`src/rtl/mgmt_pkg.sv`:
```
// Shared definitions for the management-module vector sequencer.
// Latency: n/a (types and constants only).
// Backpressure: n/a.
//
// Contents: FSM state encoding, TPM response code constants, and the bit
// layout of a stored vector word {cc, param, expected_rc}.
package mgmt_pkg;

  typedef enum logic [2:0] {
    ST_IDLE  = 3'd0,
    ST_FETCH = 3'd1,
    ST_ISSUE = 3'd2,
    ST_WAIT  = 3'd3,
    ST_CHECK = 3'd4,
    ST_PAUSE = 3'd5,
    ST_DONE  = 3'd6
  } state_t;

  // TPM response codes seen on the management interface
  localparam logic [11:0] RC_SUCCESS    = 12'h000;
  localparam logic [11:0] RC_FAILURE    = 12'h101;
  localparam logic [11:0] RC_INITIALIZE = 12'h100;
  localparam logic [11:0] RC_VALUE      = 12'h084;
  localparam logic [11:0] RC_AUTH_TYPE  = 12'h124;

  // Vector word layout, LSB first: expected_rc, then param, then cc.
  localparam int VEC_RC_LSB = 0;

  function automatic int vec_param_lsb(input int rc_w);
    return VEC_RC_LSB + rc_w;
  endfunction

  function automatic int vec_cc_lsb(input int rc_w, input int param_w);
    return VEC_RC_LSB + rc_w + param_w;
  endfunction

endpackage

```
`src/rtl/mgmt_seq_vec_ram.sv`:
```
// Vector store: simple dual-port RAM, one write port and one read port.
// Latency: write lands at the clock edge; read data valid one cycle after rd_en.
// Backpressure: none; writes to addresses >= DEPTH are dropped.
//
// Ports:
//   clock            - system clock
//   wr_en/addr/data  - synchronous write port
//   rd_en/addr       - synchronous read request
//   rd_data          - registered read data, holds between reads
module mgmt_seq_vec_ram #(
  parameter int DEPTH = 16,
  parameter int AW    = 4,
  parameter int DW    = 97
) (
  input  logic          clock,
  input  logic          wr_en,
  input  logic [AW-1:0] wr_addr,
  input  logic [DW-1:0] wr_data,
  input  logic          rd_en,
  input  logic [AW-1:0] rd_addr,
  output logic [DW-1:0] rd_data
);

  localparam int AW1 = AW + 1;
  localparam logic [AW:0] DEPTH_W = AW1'(DEPTH);

  logic [DW-1:0] mem [DEPTH];

  // Storage is deliberately not reset; vectors survive a sequencer reset.
  always_ff @(posedge clock) begin
    if (wr_en && ({1'b0, wr_addr} < DEPTH_W)) begin
      mem[wr_addr] <= wr_data;
    end
    if (rd_en) begin
      rd_data <= mem[rd_addr];
    end
  end

endmodule

```
`src/rtl/mgmt_vector_sequencer.sv`:
```
// On-chip stimulus sequencer: plays stored vectors into the TPM management module and scores responses.
// Latency: 3+RESP_WAIT cycles per vector in free-run; dut_start_n is a registered pulse seen the cycle after ISSUE.
// Backpressure: none; start is ignored while a vector is in flight, ld_en is ignored while busy.
//
// Optional build macro MGMT_SEQ_STOP_ON_FAIL_EN: a mismatch ends the run at once,
// leaving cur_idx on the failing vector. Without it every run_len vector executes.
//
// Ports:
//   clock, reset_n       - clock and async active-low reset
//   start, step_mode     - run / step request, pause-after-each-vector select
//   run_len              - vectors per run, 0 or > NUM_VEC means NUM_VEC (sampled at start)
//   ld_en/addr/data      - vector load port, data = {cc, param, expected_rc}
//   dut_rc               - response code from the module under test
//   dut_start_n          - one-cycle active-low start to the module under test
//   dut_cc, dut_param    - applied command, held until the next vector issues
//   busy, done, cur_idx  - run status
//   pass_cnt, fail_cnt, last_match, first_fail_vld, first_fail_idx - run statistics
module mgmt_vector_sequencer
  import mgmt_pkg::*;
#(
  parameter int NUM_VEC   = 16,
  parameter int CC_W      = 32,
  parameter int PARAM_W   = 33,
  parameter int RC_W      = 32,
  parameter int RESP_WAIT = 8,
  localparam int AW       = $clog2(NUM_VEC)
) (
  input  logic                      clock,
  input  logic                      reset_n,
  input  logic                      start,
  input  logic                      step_mode,
  input  logic [AW:0]               run_len,
  input  logic                      ld_en,
  input  logic [AW-1:0]             ld_addr,
  input  logic [CC_W+PARAM_W+RC_W-1:0] ld_data,
  input  logic [RC_W-1:0]           dut_rc,
  output logic                      dut_start_n,
  output logic [CC_W-1:0]           dut_cc,
  output logic [PARAM_W-1:0]        dut_param,
  output logic                      busy,
  output logic                      done,
  output logic [AW-1:0]             cur_idx,
  output logic [AW:0]               pass_cnt,
  output logic [AW:0]               fail_cnt,
  output logic                      last_match,
  output logic                      first_fail_vld,
  output logic [AW-1:0]             first_fail_idx
);

  localparam int VW        = CC_W + PARAM_W + RC_W;
  localparam int PARAM_LSB = vec_param_lsb(RC_W);
  localparam int CC_LSB    = vec_cc_lsb(RC_W, PARAM_W);
  localparam int AW1       = AW + 1;
  localparam logic [AW:0] MAX_LEN = AW1'(NUM_VEC);
  localparam int WCW       = (RESP_WAIT > 1) ? $clog2(RESP_WAIT) : 1;
  localparam logic [WCW-1:0] WAIT_LOAD = WCW'(RESP_WAIT - 1);

  state_t          state_q, state_d;
  logic [WCW-1:0]  wait_cnt;
  logic [AW-1:0]   last_idx;
  logic [RC_W-1:0] exp_rc;
  logic [VW-1:0]   rd_data;
  logic [AW:0]     eff_len;
  logic            run_start;
  logic            advance;
  logic            rc_match;
  logic            is_last;

  assign busy      = !(state_q == ST_IDLE || state_q == ST_DONE);
  assign done      = (state_q == ST_DONE);
  assign run_start = !busy && start;
  assign rc_match  = (dut_rc == exp_rc);
  assign is_last   = (cur_idx == last_idx);
  assign advance   = (state_d == ST_FETCH) && (state_q == ST_CHECK || state_q == ST_PAUSE);
  assign eff_len   = (run_len == '0 || run_len > MAX_LEN) ? MAX_LEN : run_len;

  // Loads are blocked for the whole run so the vectors in play cannot change under it.
  mgmt_seq_vec_ram #(
    .DEPTH (NUM_VEC),
    .AW    (AW),
    .DW    (VW)
  ) u_vec_ram (
    .clock   (clock),
    .wr_en   (ld_en && !busy),
    .wr_addr (ld_addr),
    .wr_data (ld_data),
    .rd_en   (state_q == ST_FETCH),
    .rd_addr (cur_idx),
    .rd_data (rd_data)
  );

  always_ff @(posedge clock or negedge reset_n) begin
    if (!reset_n) begin
      state_q <= ST_IDLE;
    end else begin
      state_q <= state_d;
    end
  end

  always_comb begin
    state_d = state_q;
    unique case (state_q)
      ST_IDLE, ST_DONE: if (start) state_d = ST_FETCH;
      ST_FETCH:         state_d = ST_ISSUE;
      ST_ISSUE:         state_d = ST_WAIT;
      ST_WAIT:          if (wait_cnt == '0) state_d = ST_CHECK;
      ST_CHECK: begin
        if (is_last) begin
          state_d = ST_DONE;
        end else if (step_mode) begin
          state_d = ST_PAUSE;
        end else begin
          state_d = ST_FETCH;
        end
`ifdef MGMT_SEQ_STOP_ON_FAIL_EN
        if (!rc_match) state_d = ST_DONE;
`endif
      end
      ST_PAUSE:         if (start) state_d = ST_FETCH;
      default:          state_d = ST_IDLE;
    endcase
  end

  always_ff @(posedge clock or negedge reset_n) begin
    if (!reset_n) begin
      dut_start_n    <= 1'b1;
      dut_cc         <= '0;
      dut_param      <= '0;
      cur_idx        <= '0;
      last_idx       <= '0;
      pass_cnt       <= '0;
      fail_cnt       <= '0;
      last_match     <= 1'b0;
      first_fail_vld <= 1'b0;
      first_fail_idx <= '0;
      exp_rc         <= '0;
      wait_cnt       <= '0;
    end else begin
      // Pulse is registered together with dut_cc/dut_param so the command is
      // stable during the whole low cycle.
      dut_start_n <= (state_q != ST_ISSUE);

      if (run_start) begin
        cur_idx        <= '0;
        last_idx       <= AW'(eff_len - AW1'(1));
        pass_cnt       <= '0;
        fail_cnt       <= '0;
        last_match     <= 1'b0;
        first_fail_vld <= 1'b0;
        first_fail_idx <= '0;
      end

      if (advance) begin
        cur_idx <= cur_idx + AW'(1);
      end

      if (state_q == ST_ISSUE) begin
        dut_cc    <= rd_data[CC_LSB +: CC_W];
        dut_param <= rd_data[PARAM_LSB +: PARAM_W];
        exp_rc    <= rd_data[VEC_RC_LSB +: RC_W];
        wait_cnt  <= WAIT_LOAD;
      end

      if (state_q == ST_WAIT && wait_cnt != '0) begin
        wait_cnt <= wait_cnt - WCW'(1);
      end

      if (state_q == ST_CHECK) begin
        last_match <= rc_match;
        if (rc_match) begin
          pass_cnt <= pass_cnt + AW1'(1);
        end else begin
          fail_cnt <= fail_cnt + AW1'(1);
          if (!first_fail_vld) begin
            first_fail_vld <= 1'b1;
            first_fail_idx <= cur_idx;
          end
        end
      end
    end
  end

endmodule
```
`config.mk`:
```
export PLATFORM = ihp-sg13g2
export DESIGN_NAME = mgmt_vector_sequencer
export DESIGN_NICKNAME = d
export VERILOG_FILES = /design/src/rtl/mgmt_pkg.sv /design/src/rtl/mgmt_seq_vec_ram.sv /design/src/rtl/mgmt_vector_sequencer.sv
export SDC_FILE = /design/constraint.sdc
export NUM_CORES = 2
export LEC_CHECK = 0
export BUFFER_PORTS_ARGS = -buffer_cell sg13g2_buf_2
export CAP_MARGIN = 20
export CORE_ASPECT_RATIO = 1.4
export CORE_MARGIN = 25
export CORE_UTILIZATION = 50
export CTS_CLUSTER_SIZE = 5
export DETAILED_ROUTE_END_ITERATION = 7
export PLACE_DENSITY_LB_ADDON = 0.12
export SKIP_CTS_REPAIR_TIMING = 1
export SLEW_MARGIN = 40
export SYNTH_ARGS = -nofsm -noshare
export SYNTH_HDL_FRONTEND = slang
export SYNTH_SLANG_ARGS = --single-unit
```
`constraint.sdc`:
```
create_clock -name clock -period 1.6 [get_ports clock]
set_input_delay 0.16 -clock clock [delete_from_list [all_inputs] [get_ports clock]]
set_output_delay 0.16 -clock clock [all_outputs]
set_load 0.005 [all_outputs]
```
==> run metrics <==
status=finished, violations left; failing checks=fanout limit, setup timing; largest net degree at the start of global routing=17; dpl cells=7200; commonest non-fill, non-tap cells in the layout=dfrbpq_1, mux2_1, tiehi, buf_16, buf_1; H-tree lvl count=6; multi-input logic area=0.05114 mm2; area of placed instances=0.1637 mm2; largest family of logic cells by synthesized area=multiplexers; pre-CTS setup slack=-0.8230 ns; final worst path period share=124.9%; crit path DAT=2.34 ns; Port Buffers=230; Clk network pwr share=38.0%; leading area contributor after synthesis=dfrbpq_1; Yosys cell types=33; worst path required time=1.94 ns; Vias/cell=5.902; CTS Root Buffer Type=buf_16; Clock transition at path regs=0.02 ns; CTS tree=built; Seq. cell area=0.08706 mm2; n_taps=0; # DRC=0; worst slew pin tran=0.5563 ns; Post-Syn Area per Cell=29.13 um2; commonest non-fill, non-tap cell in the layout=dfrbpq_1; number of global-route vias before repair=51300; final WL=289.1 mm; Final #Nets=7980; initial antenna violation count=4; first-pass GRT wire length=420.9 mm; clk sink count=1777; synthesized area=0.1452 mm2; IO Count=231; Synthesis Warnings=1; relative slew slack=77.82%; Leakage=7913 nW; max incr delay on CP=0.54 ns; Hold Path Depth=4; combinational share of power=10.7%; CTS Buffer Depth=4; synth top area cells=dfrbpq_1, mux2_1, mux4_1, buf_1, a22oi_1; initial core utilization=50.26%; Worst-Skew Late Latency=0.46 ns; Worst Skew=0.01510 ns; Slew Viols, Final=0; synth-to-layout area growth=31.58%; Detail Route Antenna Nets=0; Hold Path Sink=u_vec_ram.mem[12][38]; internal reg-to-reg setup slack=-0.40 ns; GRT Residual Overflow=0; cells along the critical path=xor2_1 -> nor4_2 -> nand4_1 -> buf_2 -> buf_8 -> o21ai_1 -> nor2_2 -> mux2_1; final hold viol count=0; switching power of the nets=26.04 mW; Final Instance Area=0.1911 mm2; CP endpoint kind=flop; Power Density=809.3 mW/mm2; die width=505.5 um; drt first pass iters=5; switch share=16.83%; unrepaired setup endpoints after global routing=yes; core region area=0.2890 mm2; compound-gate portion of the synthesized area=3.185%; setup slack after layout=-0.3979 ns; share of cells above drive strength 1=16.19%; DIE HEIGHT=687.7 um; RD Place Congestion=0.5175; CP Launch Type=flop; fmax=500.5 MHz; Total Power=154.7 mW; HP Start=ld_addr[1]; max-fanout violation count=1; row count=168; non-filler cells, final=7865; Critical-path top delay cell=nor4_2; r2r worst-path depth=8; max-capacitance violation count=0; Setup CP Type=flop to flop; mux share of post-synthesis cell area=30.89%; Tmin final=1.998 ns; sequential share of power=51.4%; Int Power=128.6 mW; TritonCTS Buffers=437; CP max FO=5; Starting DRT DRC Count=1706; ys flop type=dfrbpq_1; HP Class=input port to flop; register area share after synthesis=59.94%; xor/xnor share of the synthesized area=0.3898%; #FFs+latches synth=1777; Yosys top cell area share=59.94%; Detailed Place HPWL=214.4 mm; Syn Inst Count=4986; overall routing resource usage=10.46%; simple-gate share of the synthesized area=0.6883%; Max IR drop VDD=21400 uV; Die Footprint=0.3477 mm2; reg2reg end=first_fail_idx[0]; via count=46420; Fillers=12150; setup violators final=16; reg-to-reg startpoint=exp_rc[17]; WL per Instance=36.76 um
metrics by stage:
step | utilization [%] | TNS, ns | hold slack [ns]
after detailed placement | 56.63 | -15.22 | 0.2892
after CTS | 63.94 | -21.83 | -0.2784
after global placement | 56.63 | -11.16 | 0.2837
final | 66.14 | -5.155 | 0.1413
after global routing | 66.14 | -20.83 | 0.02151
after floorplan | - | 0 | 0.2570
worst max path at each step:
stage	startpoint	endpoint	slack [ns]	depth (start not counted)
after floorplan	state_q[2]	u_vec_ram.mem[12][66]	0.13	11
after global placement	dut_rc[27]	first_fail_idx[0]	-0.76	8
after detailed placement	dut_rc[27]	first_fail_idx[0]	-0.82	8
after CTS	exp_rc[27]	first_fail_idx[0]	-0.78	7
after global routing	exp_rc[27]	first_fail_idx[0]	-0.45	8
final	exp_rc[17]	first_fail_idx[0]	-0.40	8
layout make-up:
type	count	area share, %
tie cells	1649	6.262
repair buffers	1334	10.34
inverters	14	0.03987
diodes	1	0.002848
clock buffers	466	11.05
flip-flops and latches	1777	45.55
multi-input cells	2624	26.76
power groups by stage:
stage	combinational (mW)	clock [mW]	sequential (mW)
after detailed placement	16.0	0	79.9
after global routing	17.8	60.8	80.3
final	16.5	58.7	79.5
after CTS	16.2	59.0	79.5
after floorplan	12.6	0	78.2
after global placement	15.8	0	79.6
sequential cells by signal, indices dropped and copies added (netlist names):
register           cells
u_vec_ram.mem       1552
wait_cnt               3
last_idx               4
state_q                3
first_fail_vld         1
first_fail_idx         4
dut_cc                32
fail_cnt               5
dut_param             33
cur_idx                4
dut_start_n            1
pass_cnt               5
last_match             1
exp_rc                32
u_vec_ram.rd_data     97
per-layer routing:
layer	part of all wire, %	GRT usage (%)	wire, um	vias to the layer above
Metal1	-	-	-	24550
Metal2	53	24.41	153300	21550
Metal3	46	17.89	133900	316
Metal4	0.68	0.1279	1962	6
Metal5	0.015	0	43	-
kinds of logic (layout without fill, tap and decap cells):
group	after synthesis	in the layout
other	1	1650
AND/OR/NAND/NOR	109	109
multiplexers	2046	2046
XOR/XNOR	39	39
AO/OA/AOI/OAI	430	430
buffers and inverters	584	1814
flip-flops	1777	1777
cell usage after synthesis (2+ instances only):
library cell  instances
a21o_1              102
a21oi_1             106
nand3_1               8
xor2_1               33
or3_1                 4
buf_4                93
buf_8                63
and2_1                4
nor3_1                4
a22oi_1             194
dfrbpq_1           1777
nand4_1               8
xnor2_1               6
inv_1                14
buf_2                77
nor2b_1              12
o21ai_1              26
mux4_1              388
a221oi_1              2
nand3b_1              4
buf_1               309
or2_1                 3
nand2_1              14
nor2_1               25
nand2b_1              9
buf_16               28
nor3_2                2
mux2_1             1658
nor4_1                9
worst max-delay path: cells and delay by family, from the launching register on:
kind | cells | cell delay, ns
AO/OA/AOI/OAI | 1 | 0.17
XOR/XNOR | 1 | 0.28
buffers and inverters | 2 | 0.22
flip-flops | 1 | 0.18
multiplexers | 1 | 0.15
AND/OR/NAND/NOR | 3 | 0.87
Note: power is estimated with default switching activity, not from simulation.
